[src/rtl/uart_rx_pkg.sv]
// Shared definitions for the UART receiver: state encoding and bit-period derivation.
package uart_rx_pkg;

  typedef enum logic [2:0] {
    IDLE   = 3'd0,
    START  = 3'd1,
    DATA   = 3'd2,
    STOP   = 3'd3,
    PARITY = 3'd4
  } state_t;

  function automatic int unsigned clks_per_bit(input int unsigned clk_freq,
                                               input int unsigned baud);
    return clk_freq / baud;
  endfunction

endpackage

[src/rtl/uart_sync_2ff.sv]
// Two-flop synchroniser for asynchronous inputs; resets to all ones (idle-high lines).
module uart_sync_2ff #(
  parameter int unsigned WIDTH = 1
) (
  input  logic             clk,
  input  logic             reset,
  input  logic [WIDTH-1:0] d,
  output logic [WIDTH-1:0] q
);

  logic [WIDTH-1:0] meta;

  always_ff @(posedge clk or posedge reset) begin
    if (reset) begin
      meta <= '1;
      q    <= '1;
    end else begin
      meta <= d;
      q    <= meta;
    end
  end

endmodule

[src/rtl/uart_rx.sv]
// 8N1 UART receiver with mid-bit sampling and one-cycle valid/error strobes.
// Define UART_RX_PARITY_EN to add an even-parity bit and the parity_err output.
module uart_rx
  import uart_rx_pkg::*;
#(
  parameter int unsigned CLK_FREQ     = 50_000_000,
  parameter int unsigned BAUD         = 115200,
  parameter int unsigned CLKS_PER_BIT = clks_per_bit(CLK_FREQ, BAUD)
) (
  input  logic       clk,
  input  logic       reset,
  input  logic       rx,
  output logic [7:0] rx_data,
  output logic       rx_valid,
  output logic       rx_busy,
  output logic       frame_err
`ifdef UART_RX_PARITY_EN
  ,
  output logic       parity_err
`endif
);

  generate
    if (CLKS_PER_BIT < 8) begin : g_cpb_check
      $error("uart_rx: CLKS_PER_BIT must be at least 8");
    end
  endgenerate

  localparam int unsigned CW = $clog2(CLKS_PER_BIT);
  localparam logic [CW-1:0] HALF_CNT = CW'(CLKS_PER_BIT / 2 - 1);
  localparam logic [CW-1:0] LAST_CNT = CW'(CLKS_PER_BIT - 1);

  state_t        state;
  logic          rxs;
  logic          rxs_prev;
  logic [CW-1:0] clk_cnt;
  logic [2:0]    bit_idx;
  logic [7:0]    shift;
`ifdef UART_RX_PARITY_EN
  logic          par_bit;
`endif

  uart_sync_2ff #(.WIDTH(1)) u_sync (
    .clk   (clk),
    .reset (reset),
    .d     (rx),
    .q     (rxs)
  );

  always_ff @(posedge clk or posedge reset) begin
    if (reset) begin
      state     <= IDLE;
      rxs_prev  <= 1'b1;
      clk_cnt   <= '0;
      bit_idx   <= '0;
      shift     <= '0;
      rx_data   <= '0;
      rx_valid  <= 1'b0;
      rx_busy   <= 1'b0;
      frame_err <= 1'b0;
`ifdef UART_RX_PARITY_EN
      par_bit    <= 1'b0;
      parity_err <= 1'b0;
`endif
    end else begin
      rxs_prev  <= rxs;
      rx_valid  <= 1'b0;
      frame_err <= 1'b0;
`ifdef UART_RX_PARITY_EN
      parity_err <= 1'b0;
`endif
      case (state)
        IDLE: begin
          clk_cnt <= '0;
          bit_idx <= '0;
          // Edge, not level: a held-low break line must not retrigger.
          if (rxs_prev && !rxs) begin
            state   <= START;
            rx_busy <= 1'b1;
          end
        end
        START: begin
          if (clk_cnt == HALF_CNT) begin
            clk_cnt <= '0;
            bit_idx <= '0;
            if (rxs) begin
              state   <= IDLE;
              rx_busy <= 1'b0;
            end else begin
              state <= DATA;
            end
          end else begin
            clk_cnt <= clk_cnt + 1'b1;
          end
        end
        DATA: begin
          if (clk_cnt == LAST_CNT) begin
            clk_cnt        <= '0;
            shift[bit_idx] <= rxs;
            if (bit_idx == 3'd7) begin
              bit_idx <= '0;
`ifdef UART_RX_PARITY_EN
              state   <= PARITY;
`else
              state   <= STOP;
`endif
            end else begin
              bit_idx <= bit_idx + 3'd1;
            end
          end else begin
            clk_cnt <= clk_cnt + 1'b1;
          end
        end
`ifdef UART_RX_PARITY_EN
        PARITY: begin
          if (clk_cnt == LAST_CNT) begin
            clk_cnt <= '0;
            par_bit <= rxs;
            state   <= STOP;
          end else begin
            clk_cnt <= clk_cnt + 1'b1;
          end
        end
`endif
        STOP: begin
          if (clk_cnt == LAST_CNT) begin
            clk_cnt <= '0;
            state   <= IDLE;
            rx_busy <= 1'b0;
            if (!rxs) begin
              frame_err <= 1'b1;
`ifdef UART_RX_PARITY_EN
            end else if (^{shift, par_bit}) begin
              parity_err <= 1'b1;
`endif
            end else begin
              rx_data  <= shift;
              rx_valid <= 1'b1;
            end
          end else begin
            clk_cnt <= clk_cnt + 1'b1;
          end
        end
        default: begin
          state   <= IDLE;
          clk_cnt <= '0;
          bit_idx <= '0;
          rx_busy <= 1'b0;
        end
      endcase
    end
  end

endmodule
[config.mk]
export PLATFORM = asap7
export DESIGN_NAME = uart_rx
export DESIGN_NICKNAME = d
export VERILOG_FILES = /design/src/rtl/uart_rx_pkg.sv /design/src/rtl/uart_sync_2ff.sv /design/src/rtl/uart_rx.sv
export SDC_FILE = /design/constraint.sdc
export NUM_CORES = 1
export LEC_CHECK = 0
export ABC_AREA = 1
export BUFFER_PORTS_ARGS = -buffer_cell BUFx2_ASAP7_75t_R
export CAP_MARGIN = 20
export CORE_MARGIN = 2.5
export CORE_UTILIZATION = 50
export CORNER = WC
export CTS_CLUSTER_SIZE = 10
export DETAILED_ROUTE_END_ITERATION = 10
export PLACE_DENSITY = 0.7
export RECOVER_POWER = 50
export SLEW_MARGIN = 30
export SYNTH_ARGS = -nofsm -noshare
export SYNTH_HDL_FRONTEND = slang
export SYNTH_SLANG_ARGS = --single-unit
[constraint.sdc]
# times in ps, capacitances in fF
create_clock -name clk -period 770 [get_ports clk]
set_clock_uncertainty 10 [all_clocks]
set_input_delay 77 -clock clk [delete_from_list [all_inputs] [get_ports clk]]
set_output_delay 77 -clock clk [all_outputs]
set_load 1 [all_outputs]
Yosys cells after proc, flatten, opt, wreduce, memory -nomap -nowiden

Index checks and enable logic that the tools add are counted.

Register bits: 37
Latch bits: 0
Memory bits (writable): 0
ROM bits: 0
Input port bits: 3
Logic and storage cells: 67
Memories kept: 0

$add $sub $neg: 2
$mul: 0
Divide/modulo/power cells: 0
Magnitude comparators: 2
Equal/unequal tests: 12
Shifts and indexed selects: 0
Muxes and demuxes: 28
Bitwise logic cells: 2
Reductions and logical operators: 10

Operator list:

| cell                                                               | number |
|---|---|
| two-way mux 3 bit                                                  | 8 |
| two-way mux 9 bit                                                  | 2 |
| case mux 9 bit (2 select lines)                                    | 1 |
| case mux 3 bit (4 select lines)                                    | 1 |
| two-way mux 1 bit                                                  | 11 |
| inequality test 2 bit (second input constant)                      | 5 |
| AND reduction 5 bit                                                | 2 |
| adder 9 x 1 -> 9 bit (second input constant)                       | 1 |
| == test 9 x 8 -> 1 bit (second input constant)                     | 1 |
| == test 9 bit (second input constant)                              | 1 |
| case mux 3 bit (3 select lines)                                    | 1 |
| bitwise mux 8 bit                                                  | 1 |
| == test 3 x 2 -> 1 bit (second input constant)                     | 2 |
| AND reduction 3 bit                                                | 2 |
| less-than comparator 3 x 4 -> 1 bit (second input constant)        | 1 |
| case mux 1 bit (4 select lines)                                    | 1 |
| adder 3 x 1 -> 3 bit (second input constant)                       | 1 |
| demux 1 bit (select 3 bit)                                         | 1 |
| == test 3 x 1 -> 1 bit (second input constant)                     | 1 |
| == test 3 bit (second input constant)                              | 1 |
| greater-or-equal comparator 3 x 1 -> 1 bit (second input constant) | 1 |
| logical NOT 3 bit                                                  | 1 |
| logical AND 1 bit                                                  | 2 |
| two-way mux 2 bit                                                  | 1 |
| 5 further kinds                                                    | 6 |

Depth between registers and ports, before layout

Gate-level depths: netlist of the first run.

Depth after elaboration: 5
Depth in mapped cells: 8
Gate-level depth less buffers: 8

Hierarchy

From an unflattened synthesis of the first run, not the netlist that was laid out.

Cell total of the unflattened synthesis: 217
Area total of the unflattened synthesis: 30.268 um^2

Modules (own cells, without submodules):

| module        | times used | cells an instance | area each (um^2) | sequential area each (um^2) |
|---|---|---|---|---|
| uart_rx       | 1          | 211               | 29.247           | 12.889 |
| uart_sync_2ff | 1          | 6                 | 1.021            | 0.758 |

Least setup slack after synthesis of the first run

No wires, ideal clock.

Kind: register to register
Start point: reg clk_cnt[1]
End point: reg rx_data[3]
Library setup time: 33.9 ps
Data arrival time: 359.2 ps
Slack: 366.9 ps
Cell stages (with the launch flop): 8
Buffers on the path: 1
Clock period less this slack: 403.1 ps
Cell sequence: DFFASRHQNx1 NAND2x2 NOR2x2 NAND3x2 NOR2x2 BUFx12f NOR2x1 AO21x2

Cells in the longest elaborated chain, start to end: 2

RTL lines:

| what                                 | line           | text |
|---|---|---|
| from (decl)                          | uart_rx.sv:36  | `logic [CW-1:0] clk_cnt;` |
| from (signal assigned)               | uart_rx.sv:93  | `clk_cnt <= clk_cnt + 1'b1;` |
| from (signal assigned)               | uart_rx.sv:111 | `clk_cnt <= clk_cnt + 1'b1;` |
| from (signal assigned)               | uart_rx.sv:141 | `clk_cnt <= clk_cnt + 1'b1;` |
| == test 9 bit                        | uart_rx.sv:126 | `if (clk_cnt == LAST_CNT) begin` |
| AND reduction 3 bit (no source line) | -              |  |
| to (signal assigned)                 | uart_rx.sv:137 | `rx_data <= shift;` |
| to (decl)                            | uart_rx.sv:13  | `output logic [7:0] rx_data,` |

Every way passes these cells.
A chain may end at the register's enable or synchronous reset.

Final worst setup path of the first run

Start point: reg u_sync.q
End point: reg rx_data[3]

Cells in the longest elaborated chain, start to end: 1

RTL lines:

| what                                 | line                | text |
|---|---|---|
| from (decl)                          | uart_sync_2ff.sv:8  | `output logic [WIDTH-1:0] q` |
| from (signal assigned)               | uart_sync_2ff.sv:19 | `q <= meta;` |
| AND reduction 3 bit (no source line) | -                   |  |

Every way passes these cells.

==> impl_metrics.ini, run 1 <==
[critical_path]
cp_max_fo = 16
critPathCapture = rx_data[3]
rr_startpoint = u_sync.q
arrival_ps = 473
rr_endpoint = rx_data[3]
crit_start = u_sync.q
reg2reg_slack_ps = 337
cp-end-kind = flop
crit_type = reg2reg
rr_worst_depth = 5
required_ps = 810
critPathLaunchType = flop

[detailed_routing]
drt_iter0_markers = 44
wire_per_inst_um = 1.38
drc = 0
m2_length_um = 195
vias = 1801
routed_wl_um = 455
firstDrtPassIters = 4
antenna_left = 0
m4WireLength_um = 33
vias_per_cell = 5.46
m3RoutedLength_um = 218

[logic_synthesis]
synth_comb_area_leader = simple AND/OR/NAND/NOR gates
yosysMostFrequentCell = INVx1
syn-instance-count = 220
synth_xor_xnor_area_share = 0.0209
synth_top_cell_area_share = 0.445
synthesis.area_um2 = 30.7
syn_area_per_cell_um2 = 0.140
yosysSeqAreaShare = 0.445
yosys_most_used_dff = DFFASRHQNx1
synth-simple-area-share = 0.332
yosys-top-cells-count = INVx1, DFFASRHQNx1, NOR2x1, NAND2x1
synth.distinct_cells = 28
yosysWarnings = 1
async_reset_ff_frac = 1.00
synth.area.top_cells = DFFASRHQNx1, NOR2x1, NAND2x1, INVx1, NAND3x1
yosysTopAreaCell = DFFASRHQNx1
synth_adder_area_share = 0
synth-compound-area-share = 0.117
synth-seq-cells = 36

[finish]
nNetsFinal = 276
utilization = 0.596
fillers = 346
area_growth_pct = 14.3
seq_area_um2 = 13.6
finalNonFillerCells = 330
n_antenna_cell = 0
multi_input_comb_area_um2 = 14.4
layout-drive-gt1-share = 0.223

[global_routing]
grt_max_degree = 23
grt_remaining_overflow = 0
grt_pass1_vias = 1688
grt.total_usage = 0.0355
grt_pass1_wl_um = 785

[job]
drv_cap = 0

[timing]
rsz0062_at_grt = false
timing.final.crit_share = 0.562
slew_headroom = 0.101
timing.final.max_slew_violations = 0
finalSetupViolations = 0
min_period_ps = 433
max_freq_ghz = 2.31
fin_worst_hold_slack_ps = 9.46
tns_ps = 0
finalHoldViolCount = 0
worst_slew_pin_slew_ps = 288

[power]
ir_drop_mv = 1.07
power.leakage_nw = 329
power_density_mw_per_mm2 = 3400
total_power_mw = 0.119

[floorplanning]
dieArea_um2 = 165
rows = 28
die_h_um = 12.8
initial_core_util = 0.522
die_w_um = 12.8
num_io_pins = 14
core_area_um2 = 58.8

[run_status]
outcome = completed

[cts]
cts_resized = 0
clk_path_buf_depth = 2
clk_pin_slew_ps = 48
cts_tree = done
cts_num_sinks = 36
clk_latency_ps = 76
htreeDepth = 2
cts-root-buf = BUFx2
cts_buffers = 5

[place]
portBuffers = 13
place_inst = 321
routabilityCongestion = 0.533
place_hpwl_um = 356

[min_path]
hold_class = in2reg
min_from = rx
critical path, stage by stage (launching register included):
cell and delay (ps):
DFFASRHQNx1 128, INVx1 82, NAND2x1 60, NOR2x2 65
NOR2x1 26, AO21x2 30
sequential cells by signal, summed over array words and instances, names as in the netlist:
signal       count
u_sync.meta      1
rx_busy          1
rx_data          8
state            2
clk_cnt          9
shift            8
u_sync.q         1
bit_idx          3
frame_err        1
rx_valid         1
rxs_prev         1
report_power, final:
group / switching, mW / internal, mW / total (mW)
Sequential: 0.00708 / 0.0340 / 0.0412
Clock: 0.0134 / 0.0105 / 0.0240
Combinational: 0.0338 / 0.0199 / 0.0540
cell families (layout without fill, tap and decap cells):
| family | after synthesis | count (layout) |
|---|---|---|
| and+or+nand+nor | 96 | 96 |
| buffers and inverters | 49 | 68 |
| DFF | 36 | 36 |
| AOI/OAI and AO/OA | 34 | 34 |
| xor gates and xnor gates | 4 | 4 |
| other | 1 | 36 |
placed cells by master (no fill, tap or decap), types with 3 or more instances in the layout:
| master | netlist | layout |
|---|---|---|
| AND2x2 | 12 | 12 |
| XOR2x2 | 3 | 3 |
| OA21x2 | 4 | 4 |
| AOI21x1 | 4 | 4 |
| AND3x1 | 10 | 10 |
| DFFASRHQNx1 | 36 | 36 |
| NAND2x1 | 23 | 23 |
| AO21x1 | 7 | 7 |
| TIEHIx1 | 1 | 36 |
| INVx1 | 42 | 43 |
| AO21x2 | 7 | 7 |
| NOR2x1 | 27 | 27 |
| OAI21x1 | 12 | 12 |
| NAND2x2 | 3 | 3 |
| BUFx2 | 1 | 22 |
| NOR3x1 | 3 | 3 |
| NOR2x2 | 4 | 4 |
| NAND3x1 | 10 | 10 |
worst min-delay path by stage:
stage | to | slack [ps] | cells after the start
floorplan | u_sync.meta | 48 | 0
global placement | u_sync.q | 58 | 1
detailed placement | u_sync.q | 58 | 1
CTS | u_sync.meta | 7 | 2
global route | u_sync.meta | 5 | 2
finish | u_sync.meta | 9 | 2
layer usage:
metal / global-route usage / vias to the layer above / share of wire
M1: - / 739 / -
M4: 0.0138 / 8 / 0.073
M5: 0.00838 / 0 / 0.018
M3: 0.0680 / 59 / 0.48
M7: 0 / - / 0
M2: 0.0824 / 995 / 0.43
M6: 0 / 0 / 0
metrics by stage:
step                setup slack [ps]  area [um2]
detailed placement               352        34.4
finish                           337        35.1
global route                     312        35.1
global placement                 353        34.4
floorplan                        367        32.2
CTS                              344        35.1
timing repair:
action,CTS,global route
hold endpoints to repair,1,0
hold buffers,1,0
setup buffers,0,0
area by class of cell:
cell class	count	share of cell area
clock buffer	8	0.0195
tap	56	0.0466
inverter	45	0.0574
timing repair buffer	15	0.0312
tie	36	0.0449
sequential	36	0.389
multi-input combinational	134	0.411
(Power assumes the default switching activity.)
==> run 2, diff against run 1 <==
ABC_AREA = 0   (was 1)
clock period = 440 ps   (was 770 ps; I/O delays follow)
==> run 2 against run 1 <==
Against the previous run: the run now ends with slew limit unresolved; critical path depth is the same; synthesized cell count shrank 19%; sequential power grew 87%; design area shrank 6.2%; critical endpoint is now rx_data[6].
==> impl_metrics.ini, run 2 <==
[logic_synthesis]
synth.area.top_cells = DFFASRHQNx1, AND2x2, AOI21x1, OAI21x1, INVx1
yosysWarnings = 1
synth_top_cell_area_share = 0.503
yosysTopAreaCell = DFFASRHQNx1
synth.distinct_cells = 29
synth-seq-cells = 36
yosysMostFrequentCell = DFFASRHQNx1
yosys_most_used_dff = DFFASRHQNx1
syn-instance-count = 178
synthesis.area_um2 = 27.1
yosysSeqAreaShare = 0.503
async_reset_ff_frac = 1.00
syn_area_per_cell_um2 = 0.152
yosys-top-cells-count = DFFASRHQNx1, INVx1, AND2x2, NAND2x1, OR3x1

[floorplanning]
dieArea_um2 = 153
num_io_pins = 14
die_w_um = 12.4
rows = 26
die_h_um = 12.4
initial_core_util = 0.530
core_area_um2 = 51.2

[global_routing]
grt_remaining_overflow = 0
grt_pass1_wl_um = 762
grt_max_degree = 26
grt.total_usage = 0.0377
grt_pass1_vias = 1707

[cts]
cts_num_sinks = 36
clk_path_buf_depth = 2
clk_latency_ps = 77
cts_tree = done
cts_buffers = 5
clk_pin_slew_ps = 47
htreeDepth = 2
cts-root-buf = BUFx2

[critical_path]
critPathCapture = rx_data[6]
required_ps = 477
rr_worst_depth = 5
crit_start = clk_cnt[0]
cp-end-kind = flop
crit_type = reg2reg
reg2reg_slack_ps = 6
cp_max_fo = 8
critPathLaunchType = flop
rr_endpoint = rx_data[6]
arrival_ps = 471
rr_startpoint = clk_cnt[0]

[detailed_routing]
wire_per_inst_um = 1.47
m3RoutedLength_um = 253
m2_length_um = 153
drc = 0
routed_wl_um = 445
vias_per_cell = 5.92
antenna_left = 0
firstDrtPassIters = 3
vias = 1793
m4WireLength_um = 26
drt_iter0_markers = 33

[timing]
worst_slew_pin_slew_ps = 326
timing.final.crit_share = 0.986
rsz0062_at_grt = true
finalHoldViolCount = 0
finalSetupViolations = 0
timing.final.max_slew_violations = 26
max_freq_ghz = 2.30
min_period_ps = 434
slew_headroom = -0.0192
tns_ps = 0

[finish]
finalNonFillerCells = 303
nNetsFinal = 253
area_growth_pct = 21.4
reg.largest.list = clk_cnt: 9 flops, rx_data: 8 flops, shift: 8 flops
n_antenna_cell = 0
layout_common_cells = BUFx2, DFFASRHQNx1, TIEHIx1
layout_commonest_cell = BUFx2
layout-drive-gt1-share = 0.343
regMostFlops = clk_cnt
largest_register_ffs = 9

[min_path]
min_from = rx
hold_class = in2reg

[job]
drv_cap = 0

[power]
power_density_mw_per_mm2 = 5910
power.leakage_nw = 349
total_power_mw = 0.194
ir_drop_mv = 1.65

[place]
place_hpwl_um = 349
routabilityCongestion = 0.522
place_inst = 289
portBuffers = 13

[run_status]
violations = slew limit
outcome = complete, but fails checks
[run 2: changes by cell type in the layout (fill, tap and decap cells not counted), sizes merged, moves of 5 or more]
cell,change
NAND3,-11
AOI21,+6
AO21,-13
OR4,+5
OR2,+5
INV,-22
OR5,+5
AND2,+8
NOR2,-27
OR3,+10
NAND2,-15
BUF,+23
[run 2: logic make-up (layout without fill, tap and decap cells)]
group	count (synthesis)	in the layout	share of synthesized area
buffers and inverters	31	69	0.0683
AOI/OAI and AO/OA	30	30	0.133
xor gates and xnor gates	4	4	0.0237
other	1	36	0.00161
and+or+nand+nor	76	76	0.270
DFF	36	36	0.503
[run 2: what timing repair did]
action                                 4_1_cts  5_1_grt
pin swaps                                    0        5
setup buffers                                2        0
endpoints found under the hold margin       22        0
hold buffers                                 4        0
resized for setup                            0        3
setup endpoints to repair                   12       15
[run 2: cell type report]
class / count / area, um2
Timing Repair Buffer: 38 / 2.87
Fill cell: 276 / 18.3
Tie cell: 36 / 1.57
Sequential cell: 36 / 13.6
Tap cell: 52 / 1.52
Clock buffer: 8 / 0.685
Inverter: 23 / 1.01
Multi-Input combinational cell: 110 / 11.6
[run 2: critical path, stage by stage, from the launching register on]
cell and delay, ps:
DFFASRHQNx1 107, OR2x2 43, OR5x1 70, OR5x2 111
AND2x2 45, AOI21x1 18
[run 2: power breakdown]
part / leakage (nW) / internal (mW) / switching (mW)
sequential: 74.5 / 0.0694 / 0.00782
combinational: 265 / 0.0370 / 0.0383
clock: 9.90 / 0.0184 / 0.0232
[run 2: worst min-delay path by stage]
stage | to | depth (start not counted) | slack (ps)
global route | u_sync.meta | 4 | 23
global placement | u_sync.meta | 1 | 41
detailed placement | u_sync.meta | 1 | 41
CTS | clk_cnt[6] | 3 | 14
floorplan | u_sync.meta | 0 | 15
finish | u_sync.meta | 4 | 29
[run 2: layer usage]
layer,part of all wire,track usage,vias up
M7,0,0,-
M6,0,0,0
M5,0.025,0.0102,0
M4,0.058,0.0139,14
M3,0.57,0.0834,63
M2,0.34,0.0745,1012
M1,-,-,704
[run 2: stage by stage]
step                area (um2)   util  hold slack (ps)  setup slack, ps
finish                    32.9  0.643             28.8             6.00
global route              32.9  0.643             22.5            -6.58
CTS                       32.9  0.642             13.8            0.582
detailed placement        31.7  0.620             41.0             1.46
global placement          31.7  0.620             40.9             8.46
floorplan                 28.6      -             15.1            -1.43
==> run 3, diff against run 2 <==
ABC_AREA = 1   (was 0)
==> run 3 against run 2 <==
Against the previous run: hold slack worse by 0.47 ps; clock power up 4.8%; routed wire length up 2.0%; via count up 3.1%; utilization down 3.5 points; the run now ends clean; critical path depth up 1; sequential power down 8.4%; setup slack better by 16 ps.
==> impl_metrics.ini, run 3 (same netlist as run 1, synthesis figures left out) <==
[finish]
layout-drive-gt1-share = 0.248
utilization = 0.607
design_area_um2 = 35.7
regMostFlops = clk_cnt
layout_commonest_cell = INVx1
area_growth_pct = 16.3
reg.largest.list = clk_cnt: 9 flops, rx_data: 8 flops, shift: 8 flops
largest_register_ffs = 9
layout_common_cells = INVx1, DFFASRHQNx1, TIEHIx1
n_antenna_cell = 0
nNetsFinal = 284

[min_path]
hold_depth = 4
hold_class = in2reg
min_from = rx
min_to = u_sync.meta

[critical_path]
rr_worst_depth = 6
slowest_delay_ps = 129
critPathTopFamily = simple AND/OR/NAND/NOR gates
cp-end-kind = flop
reg2reg_slack_ps = 22
critPathBufInv = 0
cp_common_cell = NOR2x2
crit_type = reg2reg
arrival_ps = 459
required_ps = 481
rr_endpoint = rx_data[3]
worstPathCellList = NAND2x2, NOR2x2, NAND3x2, NOR2x2, NOR2x1, AO21x2
critPathLaunchType = flop
rr_startpoint = clk_cnt[1]
cp_max_fo = 16
cp_slowest_cell = DFFASRHQNx1

[power]
power.leakage_nw = 339
power_density_mw_per_mm2 = 5990
ir_drop_mv = 1.47

[detailed_routing]
drt_iter0_markers = 65
vias_per_cell = 5.47
routed_wl_um = 454
vias = 1849
drc = 0
firstDrtPassIters = 2
antenna_left = 0
wire_per_inst_um = 1.34

[cts]
clk_pin_slew_ps = 50
cts_resized = 0
htreeDepth = 2
cts_tree = done
cts-root-buf = BUFx2
clk_latency_ps = 77
clk_path_buf_depth = 2
cts_buffers = 5
cts_setup_buffers = 0
cts_num_sinks = 36

[place]
placed_cell_area_um2 = 34.7
portBuffers = 13
routabilityCongestion = 0.530
place_hpwl_um = 368

[floorplanning]
die_h_um = 12.8
dieArea_um2 = 165
initial_core_util = 0.522
rows = 28
die_w_um = 12.8
core_area_um2 = 58.8
num_io_pins = 14

[timing]
rsz0062_at_grt = false
worst_slew_pin_slew_ps = 225
timing.final.max_slew_violations = 0
tns_ps = 0
max_freq_ghz = 2.39
finalSetupViolations = 0
timing.final.crit_share = 0.950
finalHoldViolCount = 0
min_period_ps = 418
slew_headroom = 0.298

[run_status]
outcome = completed

[job]
drv_cap = 0

[global_routing]
grt_max_degree = 22
grt.total_usage = 0.0364
grt_remaining_overflow = 0
grt_pass1_vias = 1725
grt_pass1_wl_um = 800
## run 3: power by group
group	leakage (nW)	switching [mW]	internal [mW]
clock	11.0	0.0245	0.0190
sequential	69.2	0.0111	0.0595
combinational	259	0.0619	0.0374
## run 3: metrics by stage
stage / hold slack (ps) / total power, mW / std cells / setup WS [ps]
2_1_floorplan: 15.1 / 0.160 / 255 / 36.9
3_3_place_gp: 40.9 / 0.171 / 325 / 30.2
3_5_place_dp: 41.4 / 0.172 / 325 / 31.8
4_1_cts: 22.3 / 0.215 / 338 / 23.1
5_1_grt: 23.0 / 0.224 / 338 / 7.48
6_report: 28.3 / 0.214 / 338 / 22.0
## run 3: worst max-delay path by stage
stage,cells after the start,end,startpoint
after CTS,6,rx_data[3],clk_cnt[1]
after global placement,6,rx_data[5],clk_cnt[1]
after global routing,6,rx_data[3],clk_cnt[1]
after floorplan,7,rx_data[3],clk_cnt[1]
final,6,rx_data[3],clk_cnt[1]
after detailed placement,6,rx_data[3],clk_cnt[1]
## run 3: metal layers
layer  wire, um  vias to the layer above  GRT usage
M1            -                      755          -
M2          208                     1027     0.0905
M3          206                       58     0.0635
M4           32                        9     0.0145
M5            7                        0    0.00962
M6            0                        0          0
M7            0                        -          0
## run 3: worst reg2reg max path, delay by kind of cell, from the launching register on
family             cells  stage delay, ps
AOI/OAI and AO/OA      1              30
DFF                    1             129
and+or+nand+nor        5             224
## run 3: area by class of cell
| class | instances | area, um2 |
|---|---|---|
| Fill cell | 339 | 23.1 |
| Multi-Input combinational cell | 134 | 14.4 |
| Timing Repair Buffer | 23 | 1.68 |
| Sequential cell | 36 | 13.6 |
| Clock buffer | 7 | 0.642 |
| Clock inverter | 1 | 0.0729 |
| Tie cell | 36 | 1.57 |
| Tap cell | 56 | 1.63 |
| Inverter | 45 | 2.04 |
## run 3: what timing repair did
action,4_1_cts,5_1_grt
setup endpoints to repair,0,0
hold buffers,5,0
endpoints found under the hold margin,16,0
